$ cat src/rtl/spi_pkg.sv
// Shared SPI responder definitions: mode constant, default word width, FSM state type.
package spi_pkg;

   // SPI mode encoding {CPOL, CPHA}; this responder implements mode 0.
   localparam logic [1:0] SPI_MODE0 = 2'b00;

   localparam int unsigned DATA_W_DEF = 8;

   typedef enum logic {
      IDLE  = 1'b0,
      SHIFT = 1'b1
   } spi_state_e;

endpackage : spi_pkg

$ cat src/rtl/spi_sync.sv
// Multi-flop synchronizer for an asynchronous SPI pin, followed by an edge-detect flop.
// rise_c / fall_c are single-cycle pulses derived from the last synchronizer stage.
module spi_sync #(
   parameter int unsigned SYNC_STAGES = 2,
   parameter logic        RST_VAL     = 1'b0
) (
   input  logic clock_in,
   input  logic reset,
   input  logic d_i,
   output logic rise_c,
   output logic fall_c
);

   logic [SYNC_STAGES-1:0] sync_q;
   logic                   edge_q;

   // Synchronizer chain plus one flop holding the previous synced level.
   always_ff @(posedge clock_in or posedge reset) begin
      if (reset) begin
         sync_q <= {SYNC_STAGES{RST_VAL}};
         edge_q <= RST_VAL;
      end else begin
         sync_q <= {sync_q[SYNC_STAGES-2:0], d_i};
         edge_q <= sync_q[SYNC_STAGES-1];
      end
   end

   assign rise_c =  sync_q[SYNC_STAGES-1] & ~edge_q;
   assign fall_c = ~sync_q[SYNC_STAGES-1] &  edge_q;

endmodule : spi_sync

$ cat src/rtl/spi_slave.sv
// SPI responder, mode 0, MSB first, oversampled on clock_in.
// Optional feature: define SPI_SLAVE_OVERRUN_EN to add the sticky overrun_o flag.
module spi_slave
   import spi_pkg::*;
#(
   parameter int unsigned DATA_W      = DATA_W_DEF,
   parameter int unsigned SYNC_STAGES = 2
) (
   input  logic              clock_in,
   input  logic              reset,
   input  logic              sclk_i,
   input  logic              mosi_i,
   input  logic              ssn_i,
   output logic              miso_o,
   input  logic [DATA_W-1:0] tx_data_i,
   input  logic              tx_load_i,
   output logic              tx_ready_o,
   output logic [DATA_W-1:0] rx_data_o,
   output logic              rx_valid_o,
   input  logic              rx_ack_i,
   output logic              busy_o
`ifdef SPI_SLAVE_OVERRUN_EN
   ,output logic             overrun_o
`endif
);

   localparam int unsigned CNT_W   = (DATA_W > 1) ? $clog2(DATA_W) : 1;
   localparam logic        CPOL    = SPI_MODE0[1];
   localparam logic [CNT_W-1:0] LAST_BIT = CNT_W'(DATA_W - 1);

   logic sclk_rise_c, sclk_fall_c, ssn_rise_c, ssn_fall_c;
   logic sample_c, drive_c, bit_c, done_c, start_c, abort_c, mosi_bit_c;

   logic [SYNC_STAGES-1:0] mosi_sync_q;
   spi_state_e             state_q, state_d;
   logic [DATA_W-1:0]      shift_q, shift_d;
   logic [CNT_W-1:0]       bit_cnt_q, bit_cnt_d;
   logic [DATA_W-1:0]      tx_buf_q, tx_buf_d;
   logic                   tx_ready_q, tx_ready_d;
   logic [DATA_W-1:0]      rx_data_q, rx_data_d;
   logic                   rx_valid_q, rx_valid_d;
   logic                   miso_q, miso_d;
   logic                   start_q;
   logic                   busy_q;

   spi_sync #(.SYNC_STAGES(SYNC_STAGES), .RST_VAL(1'b0)) u_sync_sclk (
      .clock_in (clock_in),
      .reset    (reset),
      .d_i      (sclk_i),
      .rise_c   (sclk_rise_c),
      .fall_c   (sclk_fall_c)
   );

   // ssn idles high, so its synchronizer resets high to avoid a spurious select edge.
   spi_sync #(.SYNC_STAGES(SYNC_STAGES), .RST_VAL(1'b1)) u_sync_ssn (
      .clock_in (clock_in),
      .reset    (reset),
      .d_i      (ssn_i),
      .rise_c   (ssn_rise_c),
      .fall_c   (ssn_fall_c)
   );

   // mosi needs only a level synchronizer, same depth as the sclk path.
   always_ff @(posedge clock_in or posedge reset) begin
      if (reset) mosi_sync_q <= '0;
      else       mosi_sync_q <= {mosi_sync_q[SYNC_STAGES-2:0], mosi_i};
   end

   assign mosi_bit_c = mosi_sync_q[SYNC_STAGES-1];
   assign sample_c   = CPOL ? sclk_fall_c : sclk_rise_c;
   assign drive_c    = CPOL ? sclk_rise_c : sclk_fall_c;
   // Deselect wins over a simultaneous sample edge.
   assign abort_c    = (state_q == SHIFT) && ssn_rise_c;
   assign bit_c      = (state_q == SHIFT) && !ssn_rise_c && sample_c;
   assign done_c     = bit_c && (bit_cnt_q == LAST_BIT);
   assign start_c    = ((state_q == IDLE) && ssn_fall_c) || done_c;

   // State register.
   always_ff @(posedge clock_in or posedge reset) begin
      if (reset) state_q <= IDLE;
      else       state_q <= state_d;
   end

   // Next-state logic: frame follows the synced select line.
   always_comb begin
      state_d = state_q;
      case (state_q)
         IDLE:    if (ssn_fall_c) state_d = SHIFT;
         SHIFT:   if (ssn_rise_c) state_d = IDLE;
         default: state_d = IDLE;
      endcase
   end

   // Datapath and output next values.
   always_comb begin
      shift_d    = shift_q;
      bit_cnt_d  = bit_cnt_q;
      tx_buf_d   = tx_buf_q;
      tx_ready_d = tx_ready_q;
      rx_data_d  = rx_data_q;
      rx_valid_d = rx_valid_q;
      miso_d     = miso_q;

      if (rx_ack_i) rx_valid_d = 1'b0;

      if (bit_c) begin
         shift_d   = {shift_q[DATA_W-2:0], mosi_bit_c};
         bit_cnt_d = done_c ? '0 : bit_cnt_q + CNT_W'(1);
      end

      if (done_c) begin
         rx_data_d  = {shift_q[DATA_W-2:0], mosi_bit_c};
         rx_valid_d = 1'b1;
      end

      // Word start: an empty buffer sends zeros; the buffer is released either way.
      if (start_c) begin
         shift_d    = tx_ready_q ? '0 : tx_buf_q;
         tx_ready_d = 1'b1;
      end

      // A load into an empty buffer is held for the next word start.
      if (tx_load_i && tx_ready_q) begin
         tx_buf_d   = tx_data_i;
         tx_ready_d = 1'b0;
      end

      // No drive edge follows the final bit with a changed MSB, so skip when bit_cnt wrapped.
      if (start_q)
         miso_d = shift_q[DATA_W-1];
      else if (drive_c && (state_q == SHIFT) && (bit_cnt_q != '0))
         miso_d = shift_q[DATA_W-1];

      if (abort_c) begin
         bit_cnt_d = '0;
         miso_d    = 1'b0;
      end
      if (state_q == IDLE) miso_d = 1'b0;
   end

   // Datapath registers.
   always_ff @(posedge clock_in or posedge reset) begin
      if (reset) begin
         shift_q    <= '0;
         bit_cnt_q  <= '0;
         tx_buf_q   <= '0;
         tx_ready_q <= 1'b1;
         rx_data_q  <= '0;
         rx_valid_q <= 1'b0;
         miso_q     <= 1'b0;
         start_q    <= 1'b0;
         busy_q     <= 1'b0;
      end else begin
         shift_q    <= shift_d;
         bit_cnt_q  <= bit_cnt_d;
         tx_buf_q   <= tx_buf_d;
         tx_ready_q <= tx_ready_d;
         rx_data_q  <= rx_data_d;
         rx_valid_q <= rx_valid_d;
         miso_q     <= miso_d;
         start_q    <= start_c && !abort_c;
         busy_q     <= (state_d == SHIFT);
      end
   end

   assign miso_o     = miso_q;
   assign tx_ready_o = tx_ready_q;
   assign rx_data_o  = rx_data_q;
   assign rx_valid_o = rx_valid_q;
   assign busy_o     = busy_q;

`ifdef SPI_SLAVE_OVERRUN_EN
   logic overrun_q, overrun_d;

   // Sticky overrun: a word lands on unread data with no ack that cycle.
   always_comb begin
      overrun_d = overrun_q;
      if (rx_ack_i)                    overrun_d = 1'b0;
      if (done_c && rx_valid_q && !rx_ack_i) overrun_d = 1'b1;
   end

   // Overrun register.
   always_ff @(posedge clock_in or posedge reset) begin
      if (reset) overrun_q <= 1'b0;
      else       overrun_q <= overrun_d;
   end

   assign overrun_o = overrun_q;
`endif

endmodule : spi_slave

$ cat config.mk
export PLATFORM = ihp-sg13g2
export DESIGN_NAME = spi_slave
export DESIGN_NICKNAME = d
export VERILOG_FILES = /design/src/rtl/spi_pkg.sv /design/src/rtl/spi_sync.sv /design/src/rtl/spi_slave.sv
export SDC_FILE = /design/constraint.sdc
export NUM_CORES = 1
export LEC_CHECK = 0
export ABC_AREA = 1
export ABC_CLOCK_PERIOD_IN_PS = 1200
export BUFFER_PORTS_ARGS = -buffer_cell sg13g2_buf_2
export CORE_MARGIN = 20
export CORE_UTILIZATION = 35
export DETAILED_ROUTE_END_ITERATION = 10
export GPL_TIMING_DRIVEN = 0
export SLEW_MARGIN = 40
export SYNTH_ARGS = -nofsm -noshare
export SYNTH_HDL_FRONTEND = slang
export SYNTH_SLANG_ARGS = --single-unit
export TNS_END_PERCENT = 30
$ cat constraint.sdc
create_clock -name clock_in -period 1.2 [get_ports clock_in]
set_input_delay 0.06 -clock clock_in [delete_from_list [all_inputs] [get_ports clock_in]]
set_output_delay 0.06 -clock clock_in [all_outputs]
set_load 0.02 [all_outputs]
==> run_results.csv, run 1 <==
group,metric,value,unit
global_routing,grt_max_degree,9,
global_routing,track_usage,3.986,%
synth,synth_area_leaders,"dfrbpq_1 (64%), nand2_1 (10%), nand3_1 (5.6%)",
worst_setup_path,cp_slowest_cell,"dfrbpq_1",
drt,first_pass_iters,6,
clocking,clk_path_buf_depth,2,
synth,syn_area_per_cell,18.53,um2
clocking,clock_latency,0.23,ns
die,core_area,8448,um2
timing,finalWorstSetupSlack,0.1125,ns
finish,instances_no_fill,222,
power,ir_drop,3.971,mV
clocking,clock-sinks,40,
placed_design,gp_congestion,0.4922,
timing,fin_crit_sh,90.63,%
clocking,cts-root-buf,"buf_4",
global_routing,antenna_found_initial,0,
drt,post_drt_wl_per_cell,21.18,um
timing,period_needed,1.088,ns
global_routing,grt_pass1_vias,1211,
worst_setup_path,crit_required,1.31,ns
drt,routed_wl,4703,um
die,nWellTaps,0,
drt,wl_metal3,2088,um
global_routing,overflow,0,
drt,drc,0,
timing,holdWs,0.02497,ns
placed_design,hpwl,3608,um
global_routing,grt_pass1_wl,7545,um
timing,clock-skew-final,0.004925,ns
worst_setup_path,cp-start-kind,"register",
drt,post_drt_via_cell_ratio,5.455,
timing,drv_slew,0,
worst_setup_path,arrival,1.20,ns
timing,slew_headroom,91.28,%
die,die-area,17890,um2
worst_hold_path,holdCritPathClass,"in2reg",
timing,fmax,919.5,MHz
placed_design,dpl_cell_area,3413,um2
clocking,path_clk_slew,0.04,ns
die,die_w,133.7,um
placed_design,pre_cts_ws,-0.08447,ns
finish,drive_gt1_share,25.23,%
drt,wl_metal2,2573,um
worst_setup_path,cp-end-kind,"register",
die,initial_core_util,36.40,%
timing,hold_viol_final,0,
drt,metal4WireLength,41,um
synth,synth-seq-area-share,63.72,%
power,powerDensity,937.0,nW/um2
synth,yosysTopAreaCell,"dfrbpq_1",
clocking,h-tree-depth,3,
timing,setup_tns,0,ns
placed_design,dp_cells,206,
finish,num_antenna_cells,0,
finish,fillers,520,
worst_setup_path,path_cells,"inv_2 > a21oi_2 > nand3_1 > buf_4 > buf_4 > buf_8 > buf_2 > nand3_1 > nand3_1 > nand2_1",
synth,ys_types,19,
die,io_pins,27,
worst_setup_path,path_class,"reg2reg",
run_status,status,"complete, no violations",
die,die_y,133.7,um
drt,dr.first_iter.drc_count,51,
timing,setup_viol,0,
finish,finalInstanceArea,3651,um2
job,drv_cap,0,
drt,vias,1211,
synth,synth_fp_nets,181,
finish,final_util,43.21,%
power,total_power,3.420,mW
worst_setup_path,path_max_fanout,8,
worst_setup_path,crit_top_cell,"nand3_1",
worst_setup_path,max_stage_delay,0.19,ns
timing,tightestPinTransition,0.2186,ns
drt,highest_layer,"Metal4",
clocking,tritoncts,"done",
timing,drv_fanout,0,
synth,syn-cell-area,3075,um2
power,p_leak,317.7,nW
die,row_count,24,
placed_design,portBuffers,26,
clocking,cts_buffers,9,
drt,ant_nets,0,
synth,yosysWarningCount,1,
synth,synth_seq_cells,40,
finish,layout.nets,239,
synth,synth_top_cell_area_share,63.72,%
timing,rsz0062_at_grt,"no",
synth,netlist_instances,166,
finish,syn2layout_area_growth,18.70,%
==> timing repair <==
action                     4_1_cts  5_1_grt
setup buffers                    0        3
gates cloned                     0        0
pin swaps                        0        1
hold endpoints to repair         4        0
gates resized for setup          4        5
setup endpoints to repair       16       15
hold buffers                     4        0
==> sequential cells by signal, indices dropped and copies added, names as in the netlist <==
signal              count
u_sync_sclk.sync_q      2
busy_o                  1
mosi_sync_q             2
start_q                 1
rx_valid_o              1
shift_q                 8
bit_cnt_q               3
miso_o                  1
u_sync_sclk.edge_q      1
u_sync_ssn.sync_q       2
tx_buf_q                8
rx_data_o               8
u_sync_ssn.edge_q       1
tx_ready_o              1
==> where the power goes <==
group	internal [mW]	total, mW	switching [mW]
Clock	0.274	0.547	0.273
Sequential	2.23	2.33	0.105
Combinational	0.271	0.538	0.268
==> synthesized netlist by cell type <==
master,n
o21ai_1,12
dfrbpq_1,40
nand2_2,3
inv_1,17
buf_4,3
a21oi_1,3
nor3_1,2
buf_8,1
a21o_1,1
buf_2,2
inv_2,3
nand3b_1,1
nand3_1,19
nor2_1,2
nor2b_1,3
a21oi_2,1
nand2_1,43
mux2_1,8
nand2b_1,2
==> final timing paths <==
kind                            cells after the start                             from  slack [ns]                         endpoint
worst max-delay path                               10                 busy_o$_DFF_PP0_        0.11           shift_q[3]$_DFFE_PP0P_
worst min-delay path                                2                     tx_data_i[1]        0.02          tx_buf_q[1]$_DFFE_PP0P_
worst max register to register                     10                 busy_o$_DFF_PP0_        0.11           shift_q[3]$_DFFE_PP0P_
worst min register to register                      0  u_sync_sclk.sync_q[0]$_DFF_PP0_        0.19  u_sync_sclk.sync_q[1]$_DFF_PP0_
max in group asynchronous                           4                            reset        0.65           shift_q[2]$_DFFE_PP0P_
min in group asynchronous                           3                            reset        0.24           shift_q[6]$_DFFE_PP0P_
==> worst max-delay path: cells and delay by family, from the launching register on <==
family          cells  cell delay, ns
flops               1            0.19
compound gates      1            0.09
simple gates        4            0.28
buf+inv             5            0.41
==> cells in the final DEF, fill, tap and decap left out, types with 3 or more instances in the layout <==
master          n
inv_1          16
a21oi_1         3
nand3_1        19
dlygate4sd3_1   4
dfrbpq_1       38
mux2_1          8
nor2b_1         3
nand2_2         3
inv_2           4
o21ai_1        12
nand2_1        43
buf_4          13
buf_2          32
buf_1          12
==> cells by family after synthesis <==
| group | Yosys count | synth area share (%) |
|---|---|---|
| DFF | 40 | 63.72 |
| muxes | 8 | 4.720 |
| and+or+nand+nor | 75 | 19.76 |
| buffers and inverters | 26 | 6.490 |
| AOI/OAI and AO/OA | 17 | 5.310 |
==> cell type report <==
| class | instances | area, um2 | area share [%] |
|---|---|---|---|
| multi-input combinational | 100 | 916.3 | 25.10 |
| buffer | 6 | 85.28 | 2.336 |
| timing repair buffer | 47 | 439.1 | 12.03 |
| clock buffer | 9 | 130.6 | 3.579 |
| sequential | 40 | 1963 | 53.78 |
| inverter | 20 | 116.1 | 3.181 |
==> metal layers <==
layer | GRT usage [%] | vias to the layer above
Metal4 | 0 | 0
Metal3 | 6.131 | 13
Metal1 | - | 680
Metal2 | 10.36 | 518
Metal5 | 0 | -
(Power assumes the default switching activity.)
==> run 2: changes to the inputs <==
--- a/config.mk
+++ b/config.mk
@@ -6,12 +6,15 @@
 export NUM_CORES = 1
 export LEC_CHECK = 0
 export ABC_AREA = 1
-export ABC_CLOCK_PERIOD_IN_PS = 1200
+export ABC_CLOCK_PERIOD_IN_PS = 900
 export BUFFER_PORTS_ARGS = -buffer_cell sg13g2_buf_2
+export CELL_PAD_IN_SITES_DETAIL_PLACEMENT = 1
+export CELL_PAD_IN_SITES_GLOBAL_PLACEMENT = 2
 export CORE_MARGIN = 20
-export CORE_UTILIZATION = 35
+export CORE_UTILIZATION = 34
 export DETAILED_ROUTE_END_ITERATION = 10
 export GPL_TIMING_DRIVEN = 0
+export PLACE_DENSITY_LB_ADDON = 0.1
 export SLEW_MARGIN = 40
 export SYNTH_ARGS = -nofsm -noshare
 export SYNTH_HDL_FRONTEND = slang
==> constraint.sdc (replaced) <==
create_clock -name clock_in -period 0.9 [get_ports clock_in]
set_input_delay 0.045 -clock clock_in [delete_from_list [all_inputs] [get_ports clock_in]]
set_output_delay 0.045 -clock clock_in [all_outputs]
set_load 0.02 [all_outputs]
==> run 2 against run 1 <==
Compared with the run above:
- the run now ends with setup timing unresolved
- sequential share of layout area down 5.7 points
- cell count up 9.5%
- critical path depth unchanged
- non-clock buffer count up 21
- die area up 2.1%
- clock power up 36%
- worst setup slack worse by 0.21 ns
- clock skew about the same
- combinational power up 65%
- via count up 7.1%
- largest power group unchanged
==> run_results.csv, run 2 (synthesis results as in run 1) <==
group,metric,value,unit
timing,tightestPinTransition,0.2323,ns
run_status,violations,"setup timing",
timing,fin_crit_sh,110.8,%
clocking,clk_path_buf_depth,2,
worst_setup_path,r2r_slack,-0.1,ns
timing,hold_viol_final,0,
die,core_area,8578,um2
timing,setup_tns,-1.238,ns
clocking,cts_buffers,9,
clocking,tritoncts,"done",
placed_design,dpl_cell_area,3422,um2
global_routing,overflow,0,
power,p_leak,285.3,nW
worst_setup_path,arrival,1.11,ns
global_routing,antenna_found_initial,0,
drt,routed_wl,5765,um
finish,final_util,47.80,%
worst_setup_path,cp-start-kind,"register",
die,io_pins,27,
timing,setup_viol,19,
finish,num_antenna_cells,0,
worst_setup_path,path_class,"reg2reg",
timing,slew_headroom,90.73,%
finish,drive_gt1_share,32.10,%
worst_setup_path,cp_slowest_cell,"dfrbpq_2",
finish,syn2layout_area_growth,33.33,%
clocking,cts-root-buf,"buf_4",
drt,first_pass_iters,4,
clocking,h-tree-depth,3,
drt,post_drt_via_cell_ratio,5.337,
clocking,path_clk_slew,0.04,ns
timing,finalWorstSetupSlack,-0.09758,ns
die,die-area,18250,um2
timing,period_needed,0.9976,ns
worst_setup_path,max_stage_delay,0.21,ns
drt,metal4WireLength,26,um
timing,drv_fanout,0,
drt,post_drt_wl_per_cell,23.72,um
global_routing,grt_pass1_wl,9136,um
drt,drc,0,
timing,fmax,1002,MHz
drt,wl_metal2,3133,um
global_routing,track_usage,4.756,%
power,powerDensity,1157,nW/um2
finish,finalInstanceArea,4101,um2
worst_setup_path,cp-end-kind,"register",
die,die_w,135.1,um
finish,multi_input_area,952.6,um2
job,drv_cap,0,
drt,vias,1297,
clocking,clock-sinks,40,
timing,rsz0062_at_grt,"yes",
worst_setup_path,crit_required,1.01,ns
power,ir_drop,7.738,mV
global_routing,grt_pass1_vias,1486,
timing,holdWs,0.1517,ns
finish,seq_area,1970,um2
die,nWellTaps,0,
drt,wl_metal3,2605,um
drt,dr.first_iter.drc_count,51,
finish,layout_common_cells,"nand2_1 (35), dfrbpq_1 (34), buf_2 (30)",
placed_design,hpwl,4145,um
finish,layout.nets,260,
timing,clock-skew-final,0.005205,ns
placed_design,gp_congestion,0.5014,
die,initial_core_util,35.85,%
timing,drv_slew,0,
worst_hold_path,holdCritPathClass,"in2reg",
power,total_power,4.744,mW
finish,fillers,581,
worst_setup_path,path_max_fanout,8,
global_routing,grt_max_degree,9,
worst_setup_path,path_cells,"inv_2 > a21oi_2 > nand3_1 > buf_4 > buf_16 > buf_16 > buf_16 > nand3_1 > nand3_1 > nand2_1",
die,die_y,135.1,um
clocking,clock_latency,0.23,ns
finish,final_common_cell,"nand2_1",
placed_design,portBuffers,26,
run_status,status,"complete, but fails checks",
drt,ant_nets,0,
die,row_count,24,
==> run 2: layout make-up <==
class                      instances  share of cell area, %
buffer                             6                  2.611
timing repair buffer              68                  19.91
multi-input combinational        100                  23.23
sequential                        40                  48.05
clock buffer                       9                  3.186
inverter                          20                  3.009
==> run 2: what timing repair did <==
action,in CTS,in global routing
endpoints found under the hold margin,5,7
resized for setup,37,10
endpoints found under the setup margin,27,30
pin swaps,5,3
hold buffers,5,7
setup buffers,11,4
==> run 2: worst max-delay path: cells and delay by family, from the launching register on <==
| family | cells | cell delay, ns |
|---|---|---|
| AOI/OAI and AO/OA | 1 | 0.07 |
| buffers and inverters | 5 | 0.36 |
| DFF | 1 | 0.21 |
| and+or+nand+nor | 4 | 0.25 |
==> run 2: where the power goes <==
part           total [mW]  switching [mW]  internal (mW)
clock network       0.742           0.376          0.366
logic               0.888           0.428          0.460
registers            3.11           0.135           2.98
==> run 2: final timing paths <==
| kind | from | to | cells after the start |
|---|---|---|---|
| hold / removal | tx_load_i | tx_buf_q[4]$_DFFE_PP0P_ | 4 |
| setup reg to reg | u_sync_ssn.sync_q[1]$_DFF_PP1_ | shift_q[4]$_DFFE_PP0P_ | 10 |
| hold reg to reg | u_sync_sclk.sync_q[0]$_DFF_PP0_ | u_sync_sclk.sync_q[1]$_DFF_PP0_ | 0 |
| min in group asynchronous | reset | shift_q[5]$_DFFE_PP0P_ | 3 |
| max in group asynchronous | reset | tx_buf_q[0]$_DFFE_PP0P_ | 4 |
| setup / recovery | u_sync_ssn.sync_q[1]$_DFF_PP1_ | shift_q[4]$_DFFE_PP0P_ | 10 |
==> run 2: per-layer routing <==
layer / part of all wire (%) / vias to the layer above / track usage (%)
Metal1: - / 718 / -
Metal2: 54 / 573 / 12.04
Metal3: 45 / 6 / 7.533
Metal4: 0.45 / 0 / 0
Metal5: 0 / - / 0
==> run 2: stage by stage <==
stage,setup WS [ns],cells
after CTS,-0.1106,232
after global routing,-0.1813,243
after global placement,-0.1211,192
final,-0.09758,243
after detailed placement,-0.4250,207
after floorplan,0.005380,166
==> run 3: changes to the inputs <==
--- a/config.mk
+++ b/config.mk
@@ -14,6 +14,7 @@
 export CORE_UTILIZATION = 34
 export DETAILED_ROUTE_END_ITERATION = 10
 export GPL_TIMING_DRIVEN = 0
+export MAX_ROUTING_LAYER = Metal4
 export PLACE_DENSITY_LB_ADDON = 0.1
 export SLEW_MARGIN = 40
 export SYNTH_ARGS = -nofsm -noshare
==> run 3 against run 2 <==
Compared with the run above:
- the run still ends with setup timing unresolved
- power about the same
- clock power about the same
- die area unchanged
- sequential power about the same
- highest routed layer unchanged
==> run_results.csv, run 3 (synthesis results as in run 1) <==
group,metric,value,unit
drt,ant_nets,0,
clocking,cts_buffers,9,
finish,num_antenna_cells,0,
timing,finalWorstSetupSlack,-0.09765,ns
run_status,violations,"setup timing",
finish,layout_common_cells,"nand2_1 (35), dfrbpq_1 (34), buf_2 (30)",
worst_setup_path,crit_start,"u_sync_ssn.sync_q[1]$_DFF_PP1_",
global_routing,overflow,0,
timing,drv_fanout,0,
global_routing,antenna_found_initial,0,
finish,syn2layout_area_growth,33.33,%
timing,fmax,1002,MHz
placed_design,portBuffers,26,
clocking,tritoncts,"done",
clocking,clock_latency,0.23,ns
die,die_y,135.1,um
die,core_area,8578,um2
worst_setup_path,path_class,"reg2reg",
timing,slew_headroom,90.66,%
die,nWellTaps,0,
die,io_pins,27,
global_routing,grt_pass1_vias,1498,
global_routing,track_usage,6.631,%
drt,vias,1291,
drt,post_drt_wl_per_cell,23.70,um
global_routing,grt_max_degree,9,
global_routing,grt_pass1_wl,9172,um
drt,wl_metal3,2607,um
worst_setup_path,path_max_fanout,8,
power,total_power,4.746,mW
power,ir_drop,7.738,mV
worst_setup_path,arrival,1.11,ns
job,drv_cap,0,
timing,period_needed,0.9976,ns
die,die_w,135.1,um
timing,setup_tns,-1.249,ns
clocking,path_clk_slew,0.04,ns
drt,first_pass_iters,2,
die,die-area,18250,um2
timing,setup_viol,19,
worst_setup_path,cp-start-kind,"register",
finish,layout.nets,260,
worst_hold_path,hp-start,"tx_load_i",
worst_setup_path,cp-end-kind,"register",
clocking,cts-root-buf,"buf_4",
run_status,status,"complete, but fails checks",
timing,tightestPinTransition,0.2343,ns
power,p_leak,285.3,nW
drt,wl_metal2,3144,um
drt,routed_wl,5759,um
drt,post_drt_via_cell_ratio,5.313,
die,initial_core_util,35.85,%
drt,dr.first_iter.drc_count,57,
worst_setup_path,r2r_start,"u_sync_ssn.sync_q[1]$_DFF_PP1_",
finish,fillers,581,
timing,drv_slew,0,
timing,clock-skew-final,0.005762,ns
placed_design,gp_congestion,0.6215,
worst_hold_path,holdCritPathClass,"in2reg",
finish,drive_gt1_share,32.10,%
clocking,h-tree-depth,3,
clocking,clk_path_buf_depth,2,
timing,hold_viol_final,0,
drt,drc,0,
timing,holdWs,0.1518,ns
placed_design,hpwl,4145,um
die,row_count,24,
finish,final_common_cell,"nand2_1",
drt,metal4WireLength,7,um
clocking,clock-sinks,40,
timing,rsz0062_at_grt,"yes",
worst_setup_path,crit_required,1.01,ns
timing,fin_crit_sh,110.8,%
power,powerDensity,1157,nW/um2
-- run 3: cell counts in the layout (fill, tap and decap cells not counted) --
No cell type changed its count.
-- run 3: final timing paths --
check                                             endpoint  slack [ns]  cells past startpoint
min in group asynchronous           shift_q[5]$_DFFE_PP0P_        0.16                      3
min                                tx_buf_q[4]$_DFFE_PP0P_        0.15                      4
max                                 shift_q[4]$_DFFE_PP0P_        -0.1                     10
min reg2reg                u_sync_sclk.sync_q[1]$_DFF_PP0_        0.20                      0
max in group asynchronous         rx_data_o[0]$_DFFE_PP0P_        0.39                      4
max reg2reg                         shift_q[4]$_DFFE_PP0P_        -0.1                     10
-- run 3: worst max-delay path, cell delays in order (launching register included) --
cell	delay (ns)
dfrbpq_2	0.21
inv_2	0.04
a21oi_2	0.07
nand3_1	0.10
buf_4	0.10
buf_16	0.08
buf_16	0.07
buf_16	0.07
nand3_1	0.04
nand3_1	0.07
nand2_1	0.04
-- run 3: area by class of cell --
class                           instances  area (um2)  share of cell area, %
Timing Repair Buffer                   68       816.5                  19.91
Buffer                                  6       107.1                  2.611
Multi-Input combinational cell        100       952.6                  23.23
Clock buffer                            9       130.6                  3.186
Inverter                               20       123.4                  3.009
Sequential cell                        40        1970                  48.05
-- run 3: repair_timing --
action,CTS,global route
cloned,0,0
hold buffers,5,7
endpoints found under the hold margin,5,7
setup endpoints to repair,27,30
setup buffers,11,4
gates resized for setup,37,10
pin swaps,5,3
-- run 3: per-stage QoR --
stage          instances  setup slack (ns)  cell area (um2)  util (%)
3_5_place_dp         207           -0.4250             3422     39.89
3_3_place_gp         192           -0.1211             3313     38.62
4_1_cts              232           -0.1106             3926     45.77
5_1_grt              243           -0.1824             4101     47.80
6_report             243          -0.09765             4101     47.80
2_1_floorplan        166          0.005380             3077         -
-- run 3: report_power, final --
part	switching [mW]	internal (mW)	total, mW
clock	0.378	0.366	0.744
sequential	0.136	2.98	3.11
combinational	0.428	0.460	0.888
total	0.942	3.80	4.75
-- run 3: metal layers --
layer,vias to the layer above,global-route usage (%),part of all wire (%)
Metal5,-,-,0
Metal3,4,7.533,45
Metal1,719,-,-
Metal4,0,0,0.12
Metal2,568,12.07,55
